This design was run with a modified .lib file in place of the original IHP SG13G2 PDK's. Gate delays, capacitances and power were changed (see the excerpt below), so these are not the results of the original IHP SG13G2. The PDK's .lef, .gds and wire RC files are unchanged.

==> src/rtl/divider_pkg.sv <==
// Shared widths, step count and FSM state type
// for the radix-2 restoring divider.
package divider_pkg;

  localparam int DIV_WIDTH = 32;
  localparam int CNT_W     = 6;

  localparam logic [CNT_W-1:0] LAST_STEP = 6'd31;

  typedef enum logic [1:0] {
    IDLE,
    BUSY,
    DONE
  } state_e;

endpackage

==> src/rtl/divider_step.sv <==
// One combinational restoring-division step:
// shift, trial subtract, restore on borrow.
import divider_pkg::*;

module divider_step (
  input  logic [DIV_WIDTH-1:0] rem_i,
  input  logic [DIV_WIDTH-1:0] dvd_i,
  input  logic [DIV_WIDTH-1:0] dvs_i,
  output logic [DIV_WIDTH-1:0] rem_o,
  output logic [DIV_WIDTH-1:0] dvd_o
);

  logic [DIV_WIDTH:0] shl;
  logic [DIV_WIDTH:0] trial;
  logic               borrow;

  assign shl   = {rem_i, dvd_i[DIV_WIDTH-1]};
  assign trial = shl - {1'b0, dvs_i};

  // rem_i < dvs_i always holds, so a borrow
  // shows up as the top trial bit.
  assign borrow = trial[DIV_WIDTH];

  assign rem_o = borrow ? shl[DIV_WIDTH-1:0]
                        : trial[DIV_WIDTH-1:0];
  assign dvd_o = {dvd_i[DIV_WIDTH-2:0], ~borrow};

endmodule

==> src/rtl/divider_32.sv <==
// Unsigned 32-bit sequential divider, one
// quotient bit per clock, 33-edge latency.
import divider_pkg::*;

module divider_32 (
  input  logic        clk,
  input  logic        rst,
  input  logic        ena,
  input  logic [31:0] a,
  input  logic [31:0] b,
  output logic [31:0] q,
  output logic [31:0] r,
  output logic        dne
);

  state_e state_q, state_d;

  logic [CNT_W-1:0]     cnt_q, cnt_d;
  logic [DIV_WIDTH-1:0] rem_q, rem_d;
  logic [DIV_WIDTH-1:0] dvd_q, dvd_d;
  logic [DIV_WIDTH-1:0] dvs_q, dvs_d;
  logic [DIV_WIDTH-1:0] q_q, q_d;
  logic [DIV_WIDTH-1:0] r_q, r_d;
  logic                 dne_q, dne_d;

  logic [DIV_WIDTH-1:0] step_rem;
  logic [DIV_WIDTH-1:0] step_dvd;

  divider_step u_step (
    .rem_i (rem_q),
    .dvd_i (dvd_q),
    .dvs_i (dvs_q),
    .rem_o (step_rem),
    .dvd_o (step_dvd)
  );

  always_comb begin
    state_d = state_q;
    cnt_d   = cnt_q;
    rem_d   = rem_q;
    dvd_d   = dvd_q;
    dvs_d   = dvs_q;
    q_d     = q_q;
    r_d     = r_q;
    dne_d   = dne_q;
    unique case (state_q)
      IDLE: begin
        dne_d = 1'b0;
        if (ena) begin
          dvd_d   = a;
          dvs_d   = b;
          rem_d   = '0;
          cnt_d   = '0;
          state_d = BUSY;
        end
      end
      BUSY: begin
        if (!ena) begin
          dne_d   = 1'b0;
          cnt_d   = '0;
          state_d = IDLE;
        end else begin
          rem_d = step_rem;
          dvd_d = step_dvd;
          cnt_d = cnt_q + 6'd1;
          if (cnt_q == LAST_STEP) begin
            q_d     = step_dvd;
            r_d     = step_rem;
            dne_d   = 1'b1;
            state_d = DONE;
          end
        end
      end
      DONE: begin
        if (!ena) begin
          dne_d   = 1'b0;
          state_d = IDLE;
        end
      end
      default: begin
        dne_d   = 1'b0;
        state_d = IDLE;
      end
    endcase
  end

  always_ff @(posedge clk or negedge rst) begin
    if (!rst) begin
      state_q <= IDLE;
      cnt_q   <= '0;
      rem_q   <= '0;
      dvd_q   <= '0;
      dvs_q   <= '0;
      q_q     <= '0;
      r_q     <= '0;
      dne_q   <= 1'b0;
    end else begin
      state_q <= state_d;
      cnt_q   <= cnt_d;
      rem_q   <= rem_d;
      dvd_q   <= dvd_d;
      dvs_q   <= dvs_d;
      q_q     <= q_d;
      r_q     <= r_d;
      dne_q   <= dne_d;
    end
  end

  assign q   = q_q;
  assign r   = r_q;
  assign dne = dne_q;

endmodule

==> config.mk <==
export PLATFORM = ihp-sg13g2
export DESIGN_NAME = divider_32
export DESIGN_NICKNAME = d
export VERILOG_FILES = /design/src/rtl/divider_pkg.sv /design/src/rtl/divider_step.sv /design/src/rtl/divider_32.sv
export SDC_FILE = /design/constraint.sdc
export NUM_CORES = 1
export LEC_CHECK = 0
export BUFFER_PORTS_ARGS = -buffer_cell sg13g2_buf_2
export CELL_PAD_IN_SITES_DETAIL_PLACEMENT = 0
export CELL_PAD_IN_SITES_GLOBAL_PLACEMENT = 1
export CORE_MARGIN = 35
export CORE_UTILIZATION = 33
export DETAILED_ROUTE_END_ITERATION = 10
export GPL_TIMING_DRIVEN = 0
export HOLD_SLACK_MARGIN = 0.05
export LIB_FILES = /design/modified/sg13g2_stdcell_typ_1p20V_25C.lib
export PLACE_DENSITY = 0.64
export REMOVE_ABC_BUFFERS = 1
export SLEW_MARGIN = 15
export SYNTH_ARGS = -nofsm -noshare
export SYNTH_HDL_FRONTEND = slang
export SYNTH_HIERARCHICAL = 1
export SYNTH_SLANG_ARGS = --single-unit
==> constraint.sdc <==
create_clock -name clk -period 4 [get_ports clk]
set_clock_uncertainty 0.1 [all_clocks]
set_input_delay 0.4 -clock clk [delete_from_list [all_inputs] [get_ports clk]]
set_output_delay 0.4 -clock clk [all_outputs]
set_load 0.05 [all_outputs]
==> ihp-sg13g2_excerpts/config.mk <==
# Some lines of ihp-sg13g2/config.mk
# A value set with ?= is a default, which the design's own settings replace.
export DONT_USE_CELLS += \
sg13g2_lgcp_1 \
sg13g2_sighold \
sg13g2_slgcp_1 \
sg13g2_dfrbp_2
export MIN_ROUTING_LAYER    ?= Metal2
export MAX_ROUTING_LAYER    ?= Metal5
==> ihp-sg13g2_excerpts/tech.lef <==
# Some lines of ihp-sg13g2/lef/sg13g2_tech.lef
LAYER Metal2
  TYPE ROUTING ;
  DIRECTION VERTICAL ;
  PITCH 0.48 ;
  WIDTH 0.20 ;
END Metal2
LAYER Metal3
  TYPE ROUTING ;
  DIRECTION HORIZONTAL ;
  PITCH 0.42 ;
  WIDTH 0.20 ;
END Metal3
LAYER Metal4
  TYPE ROUTING ;
  DIRECTION VERTICAL ;
  PITCH 0.48 ;
  WIDTH 0.20 ;
END Metal4
LAYER Metal5
  TYPE ROUTING ;
  DIRECTION HORIZONTAL ;
  PITCH 0.42 ;
  WIDTH 0.20 ;
END Metal5
# Some lines of ihp-sg13g2/lef/sg13g2_stdcell.lef
SITE CoreSite
  CLASS CORE ;
  SIZE 0.48 BY 3.78 ;
END CoreSite
==> ihp-sg13g2_excerpts/setRC.tcl <==
# Some lines of ihp-sg13g2/setRC.tcl
# kohm/um and pF/um, for estimates until the routed wires are extracted.
set_layer_rc -layer Metal2 -resistance 2.53519E-03 -capacitance 1.69121E-04
set_layer_rc -layer Metal3 -resistance 1.54329E-03 -capacitance 1.82832E-04
set_layer_rc -layer Metal4 -resistance 6.31424E-04 -capacitance 1.66454E-04
set_layer_rc -layer Metal5 -resistance 6.84051E-04 -capacitance 8.57431E-05
set_wire_rc -signal -resistance 2.07259E-03 -capacitance 1.73072E-04
set_wire_rc -clock -resistance 2.48603E-03 -capacitance 1.44812E-04
==> ihp-sg13g2_excerpts/modified/cells.lib <==
/* modified .lib (not the original values) */
/* Excerpt of the modified library that the flow read. Cells: for some kinds of gate, the type with
   the most total area after synthesis (run 1). It also covers part of the worst setup path after
   layout (run 1). Some of that path's arcs have their delay table, with only the index points near
   the path's slews and loads. Where several tables fit an arc's edges, the slowest sets its delay;
   tables that set no delay on this path are left out. The other tables are samples, cut to their
   first index points. Everything else is left out. */
/* /design/modified/sg13g2_stdcell_typ_1p20V_25C.lib (modified) */
library (sg13g2_stdcell_typ_1p20V_25C) {
  delay_model : table_lookup;
  capacitive_load_unit (1,pf);
  leakage_power_unit : "1pW";
  time_unit : "1ns";
  voltage_unit : "1V";
  nom_voltage : 1.2;
  power_lut_template (POWER_7x7ds1) {
    variable_1 : input_transition_time;
    variable_2 : total_output_net_capacitance;
  }
  lu_table_template (TIMING_DELAY_7x7ds1) {
    variable_1 : input_net_transition;
    variable_2 : total_output_net_capacitance;
  }
  power_lut_template (passive_POWER_7x1ds1) {
    variable_1 : input_transition_time;
  }
  cell (sg13g2_a21oi_1) {
    area : 9.072;
    cell_leakage_power : 96.1607;
    pin (Y) {
      direction : "output";
      function : "!((A1*A2)+B1)";
      max_capacitance : 0.3;
    }
    pin (A1) {
      direction : "input";
      capacitance : 0.00286322;
    }
    pin (A2) {
      direction : "input";
      capacitance : 0.00289702;
    }
    pin (B1) {
      direction : "input";
      capacitance : 0.00273438;
    }
  }
  cell (sg13g2_a221oi_1) {
    area : 14.5152;
    pin (Y) {
      direction : "output";
      function : "!((A1*A2)+(B1*B2)+C1)";
      max_capacitance : 0.3;
      timing () {
        related_pin : "B2";
        timing_sense : negative_unate;
        timing_type : combinational;
        when : "(A1 * !A2 * B1 * !C1)";
        cell_rise (TIMING_DELAY_7x7ds1) {
          index_1 ("0.0186, 0.0966");
          index_2 ("0.001, 0.0234");
          values ( \
            "0.193205, 0.55242", \
            "0.245281, 0.607662" \
          );
        }
      }
    }
    pin (A1) {
      direction : "input";
      capacitance : 0.00281822;
    }
    pin (A2) {
      direction : "input";
      capacitance : 0.00285235;
    }
    pin (B1) {
      direction : "input";
      capacitance : 0.0027783;
    }
    pin (B2) {
      direction : "input";
      capacitance : 0.00286956;
    }
    pin (C1) {
      direction : "input";
      capacitance : 0.0027131;
    }
  }
  cell (sg13g2_and2_1) {
    area : 9.072;
    cell_leakage_power : 101.831;
    pin (X) {
      direction : "output";
      function : "(A*B)";
      max_capacitance : 0.3;
    }
    pin (A) {
      direction : "input";
      capacitance : 0.00256799;
    }
    pin (B) {
      direction : "input";
      capacitance : 0.00256148;
    }
  }
  cell (sg13g2_and2_2) {
    area : 10.8864;
    pin (X) {
      direction : "output";
      function : "(A*B)";
      max_capacitance : 0.6;
      timing () {
        related_pin : "B";
        timing_sense : positive_unate;
        timing_type : combinational;
        cell_fall (TIMING_DELAY_7x7ds1) {
          index_1 ("0.0186, 0.0966");
          index_2 ("0.001, 0.0468, 0.078");
          values ( \
            "0.100571, 0.187881, 0.235856", \
            "0.154097, 0.242579, 0.290602" \
          );
        }
      }
    }
    pin (A) {
      direction : "input";
      capacitance : 0.00256403;
    }
    pin (B) {
      direction : "input";
      capacitance : 0.00257875;
    }
  }
  cell (sg13g2_buf_1) {
    area : 7.2576;
    cell_leakage_power : 114.73;
    pin (X) {
      direction : "output";
      function : "A";
      max_capacitance : 0.3;
    }
    pin (A) {
      direction : "input";
      capacitance : 0.00244446;
    }
  }
  cell (sg13g2_buf_2) {
    area : 9.072;
    pin (X) {
      direction : "output";
      function : "A";
      max_capacitance : 0.6;
      timing () {
        related_pin : "A";
        timing_sense : positive_unate;
        timing_type : combinational;
        cell_fall (TIMING_DELAY_7x7ds1) {
          index_1 ("0.0186, 0.0966, 0.174");
          index_2 ("0.001, 0.0468, 0.078");
          values ( \
            "0.0634896, 0.127471, 0.164014", \
            "0.101222, 0.166555, 0.203187", \
            "0.126029, 0.193343, 0.230134" \
          );
        }
      }
    }
    pin (A) {
      direction : "input";
      capacitance : 0.0028288;
    }
  }
  cell (sg13g2_dfrbpq_1) {
    area : 48.9888;
    cell_leakage_power : 321.625;
    pin (Q) {
      direction : "output";
      function : "IQ";
      max_capacitance : 0.3;
    }
    pin (CLK) {
      direction : "input";
      capacitance : 0.00393295;
      internal_power () {
        rise_power (passive_POWER_7x1ds1) {
          index_1 ("0.0186, 0.0966");
          values ( \
            "0.0134771, 0.0130058" \
          );
        }
      }
    }
    pin (D) {
      direction : "input";
      capacitance : 0.00201586;
    }
    pin (RESET_B) {
      direction : "input";
      capacitance : 0.00722306;
    }
    ff (IQ,IQN) {
      clear : "RESET_B'";
      clocked_on : "CLK";
      next_state : "D";
    }
  }
  cell (sg13g2_dfrbpq_2) {
    area : 50.8032;
    pin (Q) {
      direction : "output";
      function : "IQ";
      max_capacitance : 0.6;
      timing () {
        related_pin : "CLK";
        timing_sense : non_unate;
        timing_type : rising_edge;
        cell_rise (TIMING_DELAY_7x7ds1) {
          index_1 ("0.0186, 0.0966, 0.174");
          index_2 ("0.001, 0.0468");
          values ( \
            "0.249544, 0.356475", \
            "0.305492, 0.41241", \
            "0.343765, 0.450659" \
          );
        }
      }
    }
    pin (CLK) {
      direction : "input";
      capacitance : 0.00394627;
    }
    pin (D) {
      direction : "input";
      capacitance : 0.00202106;
    }
    pin (RESET_B) {
      direction : "input";
      capacitance : 0.00728562;
    }
    ff (IQ,IQN) {
      clear : "RESET_B'";
      clocked_on : "CLK";
      next_state : "D";
    }
  }
  cell (sg13g2_inv_1) {
    area : 5.4432;
    cell_leakage_power : 44.7323;
    pin (Y) {
      direction : "output";
      function : "!(A)";
      max_capacitance : 0.3;
    }
    pin (A) {
      direction : "input";
      capacitance : 0.00372769;
    }
  }
  cell (sg13g2_inv_2) {
    area : 7.2576;
    pin (Y) {
      direction : "output";
      function : "!(A)";
      max_capacitance : 0.6;
      timing () {
        related_pin : "A";
        timing_sense : negative_unate;
        timing_type : combinational;
        cell_fall (TIMING_DELAY_7x7ds1) {
          index_1 ("0.0186, 0.0966, 0.174");
          index_2 ("0.001, 0.0468");
          values ( \
            "0.0235318, 0.097467", \
            "0.0465366, 0.159459", \
            "0.0584286, 0.205618" \
          );
        }
      }
    }
    pin (A) {
      direction : "input";
      capacitance : 0.00737734;
    }
  }
  cell (sg13g2_mux2_1) {
    area : 18.144;
    cell_leakage_power : 199.535;
    pin (X) {
      direction : "output";
      function : "(!S*A0)+(S*A1)";
      max_capacitance : 0.3;
      timing () {
        related_pin : "A1";
        timing_sense : positive_unate;
        timing_type : combinational;
        cell_fall (TIMING_DELAY_7x7ds1) {
          index_1 ("0.0186, 0.0966, 0.174, 0.3294");
          index_2 ("0.001, 0.0234");
          values ( \
            "0.160039, 0.283417", \
            "0.212314, 0.337321", \
            "0.251953, 0.380467", \
            "0.311099, 0.44846" \
          );
        }
      }
      internal_power () {
        related_pin : "S";
        rise_power (POWER_7x7ds1) {
          index_1 ("0.0186, 0.0966, 0.174");
          index_2 ("0.001, 0.0234, 0.039");
          values ( \
            "0.00698911, 0.00728217, 0.00730335", \
            "0.00691878, 0.00719698, 0.00724195", \
            "0.00689476, 0.00711844, 0.00716587" \
          );
        }
      }
    }
    pin (A0) {
      direction : "input";
      capacitance : 0.00269713;
    }
    pin (A1) {
      direction : "input";
      capacitance : 0.00279807;
    }
    pin (S) {
      direction : "input";
      capacitance : 0.0048988;
    }
  }
  cell (sg13g2_nand2_1) {
    area : 7.2576;
    cell_leakage_power : 47.1224;
    pin (Y) {
      direction : "output";
      function : "!(A*B)";
      max_capacitance : 0.3;
    }
    pin (A) {
      direction : "input";
      capacitance : 0.00323224;
    }
    pin (B) {
      direction : "input";
      capacitance : 0.00333549;
    }
  }
  cell (sg13g2_nand4_1) {
    area : 10.8864;
    pin (Y) {
      direction : "output";
      function : "!(A*B*C*D)";
      max_capacitance : 0.3;
      timing () {
        related_pin : "A";
        timing_sense : negative_unate;
        timing_type : combinational;
        cell_fall (TIMING_DELAY_7x7ds1) {
          index_1 ("0.0966, 0.174");
          index_2 ("0.001, 0.0234");
          values ( \
            "0.0849495, 0.274891", \
            "0.103737, 0.3088" \
          );
        }
      }
    }
    pin (A) {
      direction : "input";
      capacitance : 0.00321555;
    }
    pin (B) {
      direction : "input";
      capacitance : 0.00337158;
    }
    pin (C) {
      direction : "input";
      capacitance : 0.00339256;
    }
    pin (D) {
      direction : "input";
      capacitance : 0.00335926;
    }
  }
  cell (sg13g2_nor2_1) {
    area : 7.2576;
    cell_leakage_power : 85.4112;
    pin (Y) {
      direction : "output";
      function : "!(A+B)";
      max_capacitance : 0.3;
      timing () {
        related_pin : "A";
        timing_sense : negative_unate;
        timing_type : combinational;
        cell_rise (TIMING_DELAY_7x7ds1) {
          index_1 ("0.0186, 0.0966");
          index_2 ("0.001, 0.0234, 0.039");
          values ( \
            "0.0453037, 0.18675, 0.283712", \
            "0.0708594, 0.220363, 0.317651" \
          );
        }
      }
    }
    pin (A) {
      direction : "input";
      capacitance : 0.00419614;
    }
    pin (B) {
      direction : "input";
      capacitance : 0.0040283;
    }
  }
  cell (sg13g2_o21ai_1) {
    area : 9.072;
    cell_leakage_power : 132.972;
    pin (Y) {
      direction : "output";
      function : "!((A1+A2)*B1)";
      max_capacitance : 0.3;
      timing () {
        related_pin : "A2";
        timing_sense : negative_unate;
        timing_type : combinational;
        cell_rise (TIMING_DELAY_7x7ds1) {
          index_1 ("0.0186, 0.0966");
          index_2 ("0.001, 0.0234, 0.039");
          values ( \
            "0.0660867, 0.244491, 0.365822", \
            "0.0993241, 0.284751, 0.406479" \
          );
        }
      }
      internal_power () {
        related_pin : "B1";
        rise_power (POWER_7x7ds1) {
          index_1 ("0.0186, 0.0966");
          index_2 ("0.001, 0.0234");
          values ( \
            "0.00119104, 0.00155222", \
            "0.00108318, 0.00138622" \
          );
        }
      }
    }
    pin (A1) {
      direction : "input";
      capacitance : 0.00364127;
    }
    pin (A2) {
      direction : "input";
      capacitance : 0.00360785;
    }
    pin (B1) {
      direction : "input";
      capacitance : 0.0034664;
    }
  }
  cell (sg13g2_or4_1) {
    area : 14.5152;
    cell_leakage_power : 64.5367;
    pin (X) {
      direction : "output";
      function : "(A+B+C+D)";
      max_capacitance : 0.3;
      timing () {
        related_pin : "A";
        timing_sense : positive_unate;
        timing_type : combinational;
        cell_rise (TIMING_DELAY_7x7ds1) {
          index_1 ("0.0966, 0.174, 0.3294");
          index_2 ("0.001, 0.0234");
          values ( \
            "0.173689, 0.282785", \
            "0.220426, 0.331462", \
            "0.289846, 0.404831" \
          );
        }
      }
    }
    pin (A) {
      direction : "input";
      capacitance : 0.00351948;
    }
    pin (B) {
      direction : "input";
      capacitance : 0.00339612;
    }
    pin (C) {
      direction : "input";
      capacitance : 0.00335157;
    }
    pin (D) {
      direction : "input";
      capacitance : 0.00323991;
    }
  }
  cell (sg13g2_xnor2_1) {
    area : 14.5152;
    cell_leakage_power : 177.238;
    pin (Y) {
      direction : "output";
      function : "!(A^B)";
      max_capacitance : 0.3;
      timing () {
        related_pin : "A";
        timing_sense : non_unate;
        timing_type : combinational;
        cell_rise (TIMING_DELAY_7x7ds1) {
          index_1 ("0.0186, 0.0966");
          index_2 ("0.001, 0.0234, 0.039");
          values ( \
            "0.069627, 0.238611, 0.353724", \
            "0.10488, 0.279786, 0.395365" \
          );
        }
      }
    }
    pin (A) {
      direction : "input";
      capacitance : 0.0062964;
    }
    pin (B) {
      direction : "input";
      capacitance : 0.00569891;
    }
  }
}
# results with the modified .lib
Word-level counts from Yosys, hierarchy flattened
Index checks and enable logic that the tools add are counted.
Widths: inputs -> output; s select.
{"block": "op_classes", "n_addsub": 2, "n_eq_ne": 7, "n_mux": 19, "n_bitwise": 1, "n_reduce_logical": 8}
{"op": "$mux 32", "n": 5}
{"op": "$pmux 32 s2", "n": 2}
{"op": "$sub 33x32->33", "n": 1}
{"op": "$mux 6", "n": 2}
{"op": "$pmux 6 s2", "n": 1}
{"op": "$reduce_and 3->1", "n": 3}
{"op": "$mux 2", "n": 4}
{"op": "$add 6x1->6 const B", "n": 1}
{"op": "$eq 6x5->1 const B", "n": 1}
{"op": "$ne 2x2->1 const B", "n": 3}
{"op": "$pmux 2 s3", "n": 1}
{"op": "$reduce_and 2->1", "n": 3}
{"op": "$mux 1", "n": 3}
{"op": "$ne 3x3->1 const B", "n": 1}
{"op": "$eq 2x1->1 const B", "n": 1}
{"op": "$eq 2x2->1 const B", "n": 1}
{"op": "$logic_not 2->1", "n": 1}
{"op": "$pmux 1 s2", "n": 1}
{"op": "$reduce_bool 2->1", "n": 1}
{"op": "$not 1->1", "n": 1}
{"block": "word_totals", "register_bits": 169, "in_bits": 67}

Logic depth before layout (Yosys ltp)
Gate-level depths: netlist (run 1).
{"block": "depth", "ltp_word": 4, "mapped_depth": 19, "depth_no_buf": 15}

By module
The synthesis (run 1) kept the hierarchy.
{"mod": "divider_32", "n_inst": 1, "cells_each": 575, "area_each_um2": 12922.2}
{"mod": "divider_step", "n_inst": 1, "cells_each": 879, "area_each_um2": 8430.9}

Worst setup path after synthesis (run 1)
No wires, ideal clock.
{"block": "synth_timing", "path_kind": "register to register", "from": "register rem_q[2]", "to": "register r_q[29] (netlist: r[29])", "setup_ns": 0.201, "arrival_ns": 3.840, "required_time_ns": 3.699, "slack_ns": -0.141, "stages_incl_launch_ff": 16, "cell_sequence": "dfrbpq_1 -> inv_1 -> a221oi_1 -> a22oi_1 -> buf_2 -> a221oi_1 -> or4_1 -> a21o_2 -> a221oi_1 -> or3_1 -> a21o_1 -> buf_2 -> nand2_2 -> mux2_1 -> or4_1 -> mux2_1"}
{"block": "synth_via", "elab_chain_len": 2}
{"element": "start, declared", "line": "divider_32.sv:19", "source": "logic [DIV_WIDTH-1:0] rem_q, rem_d;"}
{"element": "start signal, assigned", "line": "divider_32.sv:100", "source": "rem_q <= rem_d;"}
{"element": "$sub 33x32->33", "line": "divider_step.sv:18", "source": "assign trial = shl - {1'b0, dvs_i};"}
{"element": "$mux 32", "line": "divider_step.sv:24", "source": "assign rem_o = borrow ? shl[DIV_WIDTH-1:0]"}
{"element": "net step_rem[29]", "line": "divider_32.sv:26", "source": "logic [DIV_WIDTH-1:0] step_rem;"}
{"element": "end signal, assigned", "line": "divider_32.sv:104", "source": "r_q <= r_d;"}
{"element": "end, declared", "line": "divider_32.sv:23", "source": "logic [DIV_WIDTH-1:0] r_q, r_d;"}
The timed path passes the listed nets, and every way through them passes these cells.
A chain may end at the register's enable or synchronous reset.

Final worst setup path (run 1)
{"block": "layout_timing", "from": "register rem_q[0]", "to": "register r_q[6] (netlist: r[6])"}
Same word-level chain as after synthesis.

The excerpt's cells in the synthesized netlist (run 1)
{"lib_cell": "dfrbpq_1", "n": 169, "area_um2": 8279.1}
{"lib_cell": "mux2_1", "n": 130, "area_um2": 2358.7}
{"lib_cell": "o21ai_1", "n": 121, "area_um2": 1097.7}
{"lib_cell": "nand2_1", "n": 148, "area_um2": 1074.1}
{"lib_cell": "buf_1", "n": 130, "area_um2": 943.5}
{"lib_cell": "a21oi_1", "n": 101, "area_um2": 916.3}
{"lib_cell": "nand4_1", "n": 57, "area_um2": 620.5}
{"lib_cell": "nor2_1", "n": 81, "area_um2": 587.9}
{"lib_cell": "and2_1", "n": 49, "area_um2": 444.5}
{"lib_cell": "inv_1", "n": 75, "area_um2": 408.2}
{"lib_cell": "a221oi_1", "n": 28, "area_um2": 406.4}
{"lib_cell": "xnor2_1", "n": 17, "area_um2": 246.8}
{"lib_cell": "or4_1", "n": 13, "area_um2": 188.7}
{"lib_cell": "buf_2", "n": 14, "area_um2": 127.0}
{"lib_cell": "inv_2", "n": 1, "area_um2": 7.3}
{"lib_cell": "other types (23)", "n": 320, "area_um2": 3646.4}
{"lib_cell": "all cells", "n": 1454, "area_um2": 21353.1}

Cell delays on the worst setup path of the routed design (run 1)
Loads are pin plus wire capacitance. Wire resistance can move a delay away from a plain table lookup.
{"block": "layout_launch", "path_kind": "register to register", "launch_clk_at_ns": 0.4059}
{"lib_cell": "dfrbpq_2", "pins": "CLK -> Q", "edge_in_out": "rise -> rise", "wire_delay_in_ns": 0.0000, "in_slew_ns": 0.0340, "fanout": 3, "load_cap_pF": 0.0200, "arc_delay_ns": 0.3049}
{"lib_cell": "inv_2", "pins": "A -> Y", "edge_in_out": "rise -> fall", "wire_delay_in_ns": 0.0003, "in_slew_ns": 0.0789, "fanout": 3, "load_cap_pF": 0.0158, "arc_delay_ns": 0.0748}
{"lib_cell": "a221oi_1", "pins": "B2 -> Y", "edge_in_out": "fall -> rise", "wire_delay_in_ns": 0.0002, "in_slew_ns": 0.0538, "fanout": 2, "load_cap_pF": 0.0087, "arc_delay_ns": 0.3404}
{"lib_cell": "a22oi_1", "pins": "A2 -> Y", "edge_in_out": "rise -> fall", "wire_delay_in_ns": 0.0001, "in_slew_ns": 0.3196, "fanout": 1, "load_cap_pF": 0.0040, "arc_delay_ns": 0.2613}
{"lib_cell": "buf_2", "pins": "A -> X", "edge_in_out": "fall -> fall", "wire_delay_in_ns": 0.0000, "in_slew_ns": 0.1558, "fanout": 2, "load_cap_pF": 0.0150, "arc_delay_ns": 0.1404}
{"lib_cell": "buf_1", "pins": "A -> X", "edge_in_out": "fall -> fall", "wire_delay_in_ns": 0.0002, "in_slew_ns": 0.0406, "fanout": 1, "load_cap_pF": 0.0039, "arc_delay_ns": 0.0718}
{"lib_cell": "buf_1", "pins": "A -> X", "edge_in_out": "fall -> fall", "wire_delay_in_ns": 0.0000, "in_slew_ns": 0.0236, "fanout": 1, "load_cap_pF": 0.0054, "arc_delay_ns": 0.0683}
{"lib_cell": "buf_1", "pins": "A -> X", "edge_in_out": "fall -> fall", "wire_delay_in_ns": 0.0001, "in_slew_ns": 0.0274, "fanout": 1, "load_cap_pF": 0.0087, "arc_delay_ns": 0.0783}
{"lib_cell": "buf_1", "pins": "A -> X", "edge_in_out": "fall -> fall", "wire_delay_in_ns": 0.0002, "in_slew_ns": 0.0373, "fanout": 1, "load_cap_pF": 0.0071, "arc_delay_ns": 0.0787}
{"lib_cell": "buf_1", "pins": "A -> X", "edge_in_out": "fall -> fall", "wire_delay_in_ns": 0.0001, "in_slew_ns": 0.0328, "fanout": 1, "load_cap_pF": 0.0046, "arc_delay_ns": 0.0702}
{"lib_cell": "buf_1", "pins": "A -> X", "edge_in_out": "fall -> fall", "wire_delay_in_ns": 0.0000, "in_slew_ns": 0.0252, "fanout": 1, "load_cap_pF": 0.0051, "arc_delay_ns": 0.0682}
{"lib_cell": "buf_1", "pins": "A -> X", "edge_in_out": "fall -> fall", "wire_delay_in_ns": 0.0001, "in_slew_ns": 0.0265, "fanout": 1, "load_cap_pF": 0.0054, "arc_delay_ns": 0.0694}
{"lib_cell": "[... 11 more ...]"}
{"lib_cell": "buf_1", "pins": "A -> X", "edge_in_out": "fall -> fall", "wire_delay_in_ns": 0.0001, "in_slew_ns": 0.0357, "fanout": 1, "load_cap_pF": 0.0055, "arc_delay_ns": 0.0738}
{"lib_cell": "buf_1", "pins": "A -> X", "edge_in_out": "fall -> fall", "wire_delay_in_ns": 0.0001, "in_slew_ns": 0.0280, "fanout": 1, "load_cap_pF": 0.0044, "arc_delay_ns": 0.0677}
{"lib_cell": "buf_2", "pins": "A -> X", "edge_in_out": "fall -> fall", "wire_delay_in_ns": 0.0000, "in_slew_ns": 0.0247, "fanout": 3, "load_cap_pF": 0.0201, "arc_delay_ns": 0.0929}
{"lib_cell": "o21ai_1", "pins": "A2 -> Y", "edge_in_out": "fall -> rise", "wire_delay_in_ns": 0.0004, "in_slew_ns": 0.0443, "fanout": 2, "load_cap_pF": 0.0081, "arc_delay_ns": 0.1340}
{"lib_cell": "o21ai_1", "pins": "B1 -> Y", "edge_in_out": "rise -> fall", "wire_delay_in_ns": 0.0001, "in_slew_ns": 0.1283, "fanout": 1, "load_cap_pF": 0.0036, "arc_delay_ns": 0.0795}
{"lib_cell": "and2_2", "pins": "B -> X", "edge_in_out": "fall -> fall", "wire_delay_in_ns": 0.0000, "in_slew_ns": 0.0790, "fanout": 2, "load_cap_pF": 0.0140, "arc_delay_ns": 0.1670}
{"lib_cell": "xnor2_1", "pins": "A -> Y", "edge_in_out": "fall -> rise", "wire_delay_in_ns": 0.0002, "in_slew_ns": 0.0547, "fanout": 4, "load_cap_pF": 0.0194, "arc_delay_ns": 0.2272}
{"lib_cell": "or4_1", "pins": "A -> X", "edge_in_out": "rise -> rise", "wire_delay_in_ns": 0.0002, "in_slew_ns": 0.2500, "fanout": 1, "load_cap_pF": 0.0076, "arc_delay_ns": 0.2877}
{"lib_cell": "a21oi_2", "pins": "B1 -> Y", "edge_in_out": "rise -> fall", "wire_delay_in_ns": 0.0001, "in_slew_ns": 0.0752, "fanout": 1, "load_cap_pF": 0.0083, "arc_delay_ns": 0.0823}
{"lib_cell": "a21oi_2", "pins": "B1 -> Y", "edge_in_out": "fall -> rise", "wire_delay_in_ns": 0.0001, "in_slew_ns": 0.1325, "fanout": 1, "load_cap_pF": 0.0068, "arc_delay_ns": 0.1671}
{"lib_cell": "nand4_1", "pins": "A -> Y", "edge_in_out": "rise -> fall", "wire_delay_in_ns": 0.0001, "in_slew_ns": 0.1278, "fanout": 2, "load_cap_pF": 0.0103, "arc_delay_ns": 0.1742}
{"lib_cell": "mux2_1", "pins": "A1 -> X", "edge_in_out": "fall -> fall", "wire_delay_in_ns": 0.0002, "in_slew_ns": 0.1582, "fanout": 1, "load_cap_pF": 0.0023, "arc_delay_ns": 0.2513}
{"block": "layout_path_end", "arrival_ns": 4.6386, "required_time_ns": 4.1209, "slack_ns": -0.5177}

# results with the modified .lib
==> impl_metrics.json, run 1 <==
{
  "r2r_slack_ns": -0.52,
  "initialDrtViolationCount": 703,
  "ys_warn_count": 4,
  "switching_share_pct": 31.5,
  "fp.dieW_um": 324,
  "grt_overflow_total": 0,
  "routedWlPerCell_um": 33.8,
  "start_util_pct": 33.7,
  "die_h_um": 324,
  "stdcell_count": 1813,
  "seq_area_frac_synth_pct": 38.8,
  "rsz0062_at_grt": "true",
  "crit_required_ns": 4.12,
  "io_buffers": 131,
  "crit_type": "reg2reg",
  "synth.distinct_cells": 38,
  "period_share_pct": 113,
  "hold_depth": 2,
  "endpoint_kind": "register",
  "cts.sinks": 169,
  "synthCells": 1454,
  "antenna_found_initial": 0,
  "cts_hold_buf": 0,
  "synth_area_um2": 21400,
  "drcViolationCount": 0,
  "pin_count": 132,
  "grt_max_degree": 17,
  "cts_made_buffers": 49,
  "slew-limit-headroom_pct": 80.5,
  "violations": "max-fanout violations, negative setup slack",
  "peakVddDrop_uv": 21000,
  "hpwl_um": 45200,
  "die-area_um2": 105000,
  "worstMarginPinSlew_ns": 0.490,
  "grtUsagemetal2_pct": 16.6,
  "cts.clk_slew.worst_paths_ns": 0.04,
  "syn_avg_cell_area_um2": 14.7,
  "max_freq_mhz": 221,
  "drv_cap": 0,
  "top_usage_layer": "Metal2",
  "layout-drive-gt1-share_pct": 18.3,
  "mostFrequentLayoutCell": "buf_1",
  "ctsRootBufferMaster": "buf_8",
  "ant_nets": 0,
  "pwr-share-comb_pct": 39.4,
  "setup_slack_ns": -0.518,
  "timing.final.crit_period_ns": 4.52,
  "antennaDiodeCount": 0,
  "grt_pass1_vias": 11800,
  "clk_latency_ns": 0.41,
  "grt_pass1_wl_um": 88600,
  "grtUsageTotal_pct": 7.24,
  "power.density_nw_per_um2": 343,
  "htreeDepth": 5,
  "switchingPower_w": 0.00284,
  "syn_to_final_growth_pct": 23.1,
  "worstPathArrival_ns": 4.64,
  "cts_tree": "done",
  "nets": 1873,
  "core.rowCount": 66,
  "finalWeightedCongestion": 0.531,
  "p_seq_share_pct": 36.6,
  "dr_total_vias": 12000,
  "path_max_fanout": 4,
  "holdPathEnd": "dvs_q[12]",
  "pwr-share-clk_pct": 24.0,
  "crit_slowest_cell": "a221oi_1",
  "r2r_cells": 34,
  "via_per_inst": 6.61,
  "slowest_delay_ns": 0.34,
  "mostFrequentLayoutCells": "buf_1, dfrbpq_1, buf_2",
  "r2r_start": "rem_q[0]",
  "firstDrtPassIters": 5,
  "nWellTaps": 0,
  "drv_slew": 0,
  "routed_wl_um": 61200,
  "placed_cell_area_um2": 22400,
  "p_int_w": 0.00618,
  "status": "finished with violations",
  "final_area_um2": 26300,
  "clockBufferDepth": 3,
  "worstHoldStart": "b[12]",
  "metal3_usage_pct": 12.7,
  "worst_setup_path_start_kind": "register",
  "gr-usage-metal4_pct": 0.0435,
  "ys_ff_latch": 169,
  "dpl.cell_count": 1618,
  "coreArea_um2": 63300,
  "finalSetupViolations": 66,
  "p_leak_nw": 1950,
  "crit_top_cell": "buf_1",
  "drv_fanout": 1,
  "hold_viol": 0,
  "r2r_end": "r[6]",
  "hp-class": "in2reg",
  "synthFlopType": "dfrbpq_1"
}
-- worst max-delay path by stage --
stage	end	from	slack (ns)
2_1_floorplan	r[13]	rem_q[31]	-2.00
3_3_place_gp	r[13]	rem_q[31]	-4.98
3_5_place_dp	r[12]	dvs_q[0]	-2.43
4_1_cts	r[14]	dvs_q[0]	-0.32
5_1_grt	r[6]	rem_q[0]	-0.78
6_report	r[6]	rem_q[0]	-0.52
-- final cells by class --
class                      instances  area (µm²)
multi-input combinational       1047       11400
inverter                          76         454
sequential                       169        8290
timing repair buffer             463        4530
clock buffer                      58        1630
fill                            3973       37100
-- cells in the mapped netlist, types with 10 or more instances --
master | count | share of area, %
nand2_1 | 148 | 5.0
a22oi_1 | 15 | 0.76
nor3_1 | 45 | 1.9
dfrbpq_1 | 169 | 39
mux2_1 | 130 | 11
a221oi_1 | 28 | 1.9
a21oi_1 | 101 | 4.3
xnor2_1 | 17 | 1.2
inv_1 | 75 | 1.9
nand3_1 | 55 | 2.3
buf_2 | 14 | 0.59
nor2b_1 | 33 | 1.4
buf_1 | 130 | 4.4
nand2b_1 | 32 | 1.4
nand4_1 | 57 | 2.9
and4_1 | 10 | 0.68
xor2_1 | 12 | 0.82
nor4_1 | 53 | 2.7
or4_1 | 13 | 0.88
or2_1 | 12 | 0.51
o21ai_1 | 121 | 5.1
and2_1 | 49 | 2.1
nor2_1 | 81 | 2.8
-- worst max-delay path, delay by kind of cell (launching register included) --
kind | cells | cell delay, ns
AND/OR/NAND/NOR | 3 | 0.63
flip-flops | 1 | 0.30
XOR/XNOR | 1 | 0.23
multiplexers | 1 | 0.25
buffers and inverters | 23 | 1.76
AO/OA/AOI/OAI | 6 | 1.06
-- metal layers --
| layer | wire [µm] | vias to the layer above |
|---|---|---|
| Metal5 | 63 | - |
| Metal4 | 2520 | 11 |
| Metal3 | 29600 | 418 |
| Metal2 | 29100 | 5632 |
| Metal1 | - | 5917 |
-- registers in the layout, summed over array words and instances, names as in the netlist --
register,flops
dvd_q,32
cnt_q,6
rem_q,32
state_q,2
q,32
dne,1
dvs_q,32
r,32
-- cell families (layout without fill, tap and decap cells) --
kind of cell,count (synthesis),in the layout,synth area share [%]
AO/OA/AOI/OAI,276,276,12.8
XOR/XNOR,29,29,1.97
buffers and inverters,238,597,9.35
flip-flops,169,169,38.8
multiplexers,131,131,11.2
AND/OR/NAND/NOR,611,611,25.9
-- repair_timing --
item	CTS	global route
endpoints found under the setup margin	66	66
cloned	0	0
setup buffers	104	115
pin swaps	54	44
resized for setup	130	56
endpoints found under the hold margin	0	0
-- stage by stage --
stage	hold WS (ns)	util [%]	setup WS (ns)	setup TNS (ns)	power (W)
finish	0.170	41.5	-0.518	-23.43	0.00902
floorplan	0.292	-	-2.00	-131.44	0.00505
global route	0.120	41.5	-0.785	-38.46	0.00944
global placement	0.309	33.1	-4.98	-496.91	0.00572
CTS	0.124	40.6	-0.319	-12.25	0.00871
detailed placement	0.310	35.3	-2.43	-120.50	0.00583
-- power by group through the flow --
stage | Sequential (W) | Clock (W) | Combinational (W)
after floorplan | 0.00340 | 0 | 0.00164
after global placement | 0.00353 | 0 | 0.00220
after detailed placement | 0.00333 | 0 | 0.00251
after CTS | 0.00330 | 0.00219 | 0.00321
after global routing | 0.00333 | 0.00227 | 0.00384
final | 0.00330 | 0.00216 | 0.00356
No activity file was read; power rests on OpenSTA's default activity.
==> run 2: changes to the inputs <==
- CORE_MARGIN: 35 -> 20
- PLACE_DENSITY: 0.64 -> 0.61
- clock period: 4 -> 5.42 ns (I/O delays scaled with it)
# results with the modified .lib
==> impl_metrics.json, run 2 (synthesis gave the netlist of run 1 again) <==
{
  "hpwl_um": 43400,
  "crit_family": "buffers and inverters",
  "antenna_found_initial": 0,
  "htreeDepth": 5,
  "slew-limit-headroom_pct": 78.1,
  "hold_viol": 0,
  "grtUsageTotal_pct": 8.54,
  "path_max_fanout": 8,
  "switching_share_pct": 31.6,
  "period_share_pct": 93.4,
  "drv_cap": 0,
  "slowest_delay_ns": 0.42,
  "peakVddDrop_uv": 2890,
  "coreArea_um2": 63300,
  "max_freq_mhz": 197,
  "mostFrequentLayoutCells": "buf_1, dfrbpq_1, nand2_1",
  "cts_tree": "done",
  "timing.final.crit_period_ns": 5.06,
  "finalSetupViolations": 0,
  "n_fill_cell": 4130,
  "path_cells": "inv_2, a221oi_1, buf_1, a22oi_1, buf_2, a221oi_1, buf_2, or4_1, buf_1, nand3b_1, a221oi_1, nor3_1, buf_1, buf_1, a21o_1, buf_1, buf_2, nand2_2, buf_1, mux2_1, or4_1, mux2_1",
  "ant_nets": 0,
  "syn_to_final_growth_pct": 13.4,
  "crit_slowest_cell": "a221oi_1",
  "grt_pass1_vias": 11700,
  "worst-path-buf-inv": 10,
  "hold_depth": 2,
  "multi_input_area_um2": 11100,
  "cts_hold_buf": 0,
  "stdcell_count": 1698,
  "switchingPower_w": 0.00188,
  "pwr-share-clk_pct": 26.8,
  "violations": "max-fanout violations",
  "cts.sinks": 169,
  "crit_type": "reg2reg",
  "p_leak_nw": 2010,
  "status": "finished with violations",
  "power.density_nw_per_um2": 245,
  "initialDrtViolationCount": 627,
  "fin_tns_setup_ns": 0,
  "worstPathArrival_ns": 5.19,
  "regArea_um2": 8280,
  "layout-drive-gt1-share_pct": 12.4,
  "die-area_um2": 86700,
  "ctsRootBufferMaster": "buf_8",
  "worstMarginPinSlew_ns": 0.548,
  "cts_made_buffers": 49,
  "cts.clk_slew.worst_paths_ns": 0.04,
  "crit_required_ns": 5.54,
  "endpoint_kind": "register",
  "nets": 1758,
  "pwr-share-comb_pct": 32.2,
  "worstSetupPathDepth": 22,
  "r2r_cells": 22,
  "routed_wl_um": 56700,
  "finalWeightedCongestion": 0.535,
  "antennaDiodeCount": 0,
  "routedWlPerCell_um": 33.4,
  "drv_slew": 0,
  "drv_fanout": 1,
  "clk_latency_ns": 0.42,
  "p_int_w": 0.00406,
  "grt_max_degree": 17,
  "worst_setup_path_start_kind": "register",
  "firstDrtPassIters": 5,
  "core.rowCount": 66,
  "crit_top_cell": "buf_1",
  "io_buffers": 131,
  "fp.dieW_um": 294,
  "dr_total_vias": 11400,
  "die_h_um": 294,
  "hold_ws_ns": 0.308,
  "via_per_inst": 6.70,
  "start_util_pct": 33.7,
  "hp-class": "in2reg",
  "mostFrequentLayoutCell": "buf_1",
  "pin_count": 132,
  "grt_overflow_total": 0,
  "clockBufferDepth": 3,
  "drcViolationCount": 0,
  "dpl.cell_count": 1624,
  "grt_pass1_wl_um": 84400,
  "nWellTaps": 0,
  "p_seq_share_pct": 41.0
}
run 2: cell types whose count changed in the layout (fill, tap and decap cells not counted), sizes merged:
cell | before | now
buf | 521 | 406
run 2: metal layers:
metal	vias up	wire, µm	global-route usage (%)
Metal4	4	2340	0.179
Metal2	5328	26800	19.3
Metal3	343	27500	15.1
Metal5	-	84	0
Metal1	5706	-	-
run 2: path summary, 6_finish.rpt:
path / slack, ns / to / start
worst max register to register: 0.36 / r[29] / rem_q[2]
max in group asynchronous: 3.15 / state_q[1] / rst
min in group asynchronous: 0.78 / rem_q[22] / rst
worst min register to register: 0.32 / dvd_q[30] / dvd_q[30]
worst max-delay path: 0.36 / r[29] / rem_q[2]
worst min-delay path: 0.31 / dvs_q[8] / b[8]
run 2: final cells by class:
cell class | count | share of cell area (%)
Timing Repair Buffer | 348 | 11.6
Inverter | 76 | 1.72
Clock buffer | 58 | 6.75
Multi-Input combinational cell | 1047 | 45.8
Sequential cell | 169 | 34.2
run 2: stage by stage:
| step | instance area, µm² | setup WS (ns) | power, W | utilization (%) |
|---|---|---|---|---|
| 2_1_floorplan | 19800 | -0.581 | 0.00372 | - |
| 3_3_place_gp | 21000 | -3.74 | 0.00424 | 33.1 |
| 3_5_place_dp | 22400 | -1.22 | 0.00431 | 35.4 |
| 4_1_cts | 24100 | 0.00176 | 0.00593 | 38.1 |
| 5_1_grt | 24200 | -0.0475 | 0.00625 | 38.2 |
| 6_report | 24200 | 0.356 | 0.00594 | 38.2 |
run 2: power by group through the flow:
stage	logic, W	registers (W)	clock network (W)
global placement	0.00163	0.00261	0
floorplan	0.00121	0.00251	0
global route	0.00213	0.00245	0.00167
CTS	0.00188	0.00244	0.00161
detailed placement	0.00186	0.00246	0
finish	0.00191	0.00244	0.00159
run 2: repair_timing:
item	4_1_cts	5_1_grt
pin swaps	7	7
gates cloned	0	0
setup buffers	10	6
setup endpoints to repair	64	31
gates resized for setup	3	9
==> run 3: changes to the inputs <==
- BUFFER_PORTS_ARGS: -buffer_cell sg13g2_buf_2 -> not set
- DONT_BUFFER_PORTS: not set -> 1
- PLACE_DENSITY: 0.61 -> 0.58
# results with the modified .lib
==> impl_metrics.json, run 3 (synthesis gave the netlist of run 1 again) <==
{
  "fin_tns_setup_ns": 0,
  "drv_fanout": 1,
  "dr_total_vias": 10600,
  "crit_top_cell": "buf_1",
  "finalWeightedCongestion": 0.538,
  "status": "finished with violations",
  "pwr-share-clk_pct": 27.0,
  "multi_input_area_um2": 11100,
  "drv_slew": 0,
  "ctsRootBufferMaster": "buf_8",
  "htreeDepth": 5,
  "fp.dieW_um": 294,
  "slowest_delay_ns": 0.45,
  "layout-drive-gt1-share_pct": 5.16,
  "slew-limit-headroom_pct": 77.4,
  "cts_tree": "done",
  "finalSetupViolations": 0,
  "start_util_pct": 33.7,
  "clockBufferDepth": 3,
  "path_max_fanout": 8,
  "hpwl_um": 40200,
  "drcViolationCount": 0,
  "crit_type": "reg2reg",
  "coreArea_um2": 63300,
  "antenna_found_initial": 1,
  "peakVddDrop_uv": 7270,
  "cts_made_buffers": 49,
  "power.density_nw_per_um2": 259,
  "firstDrtPassIters": 4,
  "worst-path-buf-inv": 6,
  "crit_family": "compound AO/OA/AOI/OAI gates",
  "io_buffers": 0,
  "p_seq_share_pct": 41.3,
  "initialDrtViolationCount": 574,
  "cts.clk_slew.worst_paths_ns": 0.03,
  "p_leak_nw": 2070,
  "syn_to_final_growth_pct": 6.59,
  "regArea_um2": 8280,
  "core.rowCount": 66,
  "crit_slowest_cell": "or4_1",
  "n_fill_cell": 4108,
  "routed_wl_um": 54700,
  "mostFrequentLayoutCells": "buf_1, dfrbpq_1, nand2_1",
  "hold_viol": 0,
  "worst_setup_path_start_kind": "register",
  "hp-class": "in2async",
  "cts.sinks": 169,
  "timing.final.crit_period_ns": 5.09,
  "mostFrequentLayoutCell": "buf_1",
  "ant_nets": 0,
  "drv_cap": 0,
  "die_h_um": 294,
  "routedWlPerCell_um": 35.7,
  "nets": 1592,
  "max_freq_mhz": 197,
  "worstMarginPinSlew_ns": 0.566,
  "rsz0062_at_grt": "false",
  "pin_count": 132,
  "crit_required_ns": 5.53,
  "hold_ws_ns": 0.193,
  "switching_share_pct": 31.6,
  "switchingPower_w": 0.00186,
  "cts_hold_buf": 0,
  "via_per_inst": 6.92,
  "antennaDiodeCount": 0,
  "grt_pass1_wl_um": 80600,
  "grt_pass1_vias": 10600,
  "die-area_um2": 86700,
  "nWellTaps": 0,
  "grtUsageTotal_pct": 8.23,
  "grt_overflow_total": 0,
  "path_cells": "nor2b_2, buf_1, o21ai_1, a22oi_1, buf_2, a221oi_1, buf_2, or4_1, a21o_2, a221oi_1, buf_1, or3_1, a21o_2, buf_1, buf_1, a21oi_1, a21oi_1, nand4_1, mux2_1",
  "worstPathArrival_ns": 5.20,
  "endpoint_kind": "register",
  "pwr-share-comb_pct": 31.6,
  "grt_max_degree": 170,
  "period_share_pct": 93.8,
  "p_int_w": 0.00403,
  "clk_latency_ns": 0.42,
  "violations": "max-fanout violations"
}
## run 3: changes by cell type in the layout (fill, tap and decap cells not counted)
cell and delta:
buf_1 -34, buf_2 -130, a21o_1 -1, dfrbpq_2 -1
buf_4 -2, a21o_2 +1, dfrbpq_1 +1
## run 3: metrics by stage
stage                     cell area (µm²)  utilization [%]  power (W)  cells  worst slack, ns
after global placement              19800             31.2    0.00419   1292            -3.86
after floorplan                     19800                -    0.00372   1292           -0.581
final                               22800             35.9    0.00589   1532            0.334
after detailed placement            21000             33.1    0.00427   1460           -0.820
after CTS                           22700             35.8    0.00588   1524            0.101
after global routing                22800             35.9    0.00619   1532           0.0195
## run 3: area by class of cell
type / instances / share of cell area (%)
multi-input combinational: 1047 / 48.7
sequential: 169 / 36.4
clock buffer: 58 / 7.18
timing repair buffer: 182 / 5.91
inverter: 76 / 1.83
## run 3: path summary, 6_finish.rpt
kind | start | end | slack, ns | cells past startpoint
max in group asynchronous | rst | dvs_q[17] | 4.79 | 0
max | dvd_q[31] | r[15] | 0.33 | 19
min reg2reg | dvd_q[1] | dvd_q[1] | 0.32 | 2
min | rst | q[20] | 0.19 | 0
max reg2reg | dvd_q[31] | r[15] | 0.33 | 19
min in group clk | ena | dne | 0.20 | 2
## run 3: routing by layer
layer | vias to the layer above | share of wire, % | wire length (µm) | global-route usage [%]
Metal1 | 5360 | - | - | -
Metal2 | 4987 | 48 | 26100 | 18.3
Metal3 | 257 | 49 | 27100 | 14.8
Metal4 | 2 | 2.8 | 1520 | 0.139
Metal5 | - | 0.064 | 35 | 0
## run 3: timing repair
item	CTS	global route
pin swaps	4	6
gates resized for setup	2	7
setup buffers	6	8
endpoints found under the setup margin	60	43
## run 3: power groups by stage
| stage | logic [W] | registers [W] | clock network [W] |
|---|---|---|---|
| after floorplan | 0.00121 | 0.00251 | 0 |
| after global placement | 0.00160 | 0.00259 | 0 |
| after detailed placement | 0.00181 | 0.00245 | 0 |
| after CTS | 0.00183 | 0.00244 | 0.00162 |
| after global routing | 0.00207 | 0.00246 | 0.00167 |
| final | 0.00186 | 0.00244 | 0.00159 |
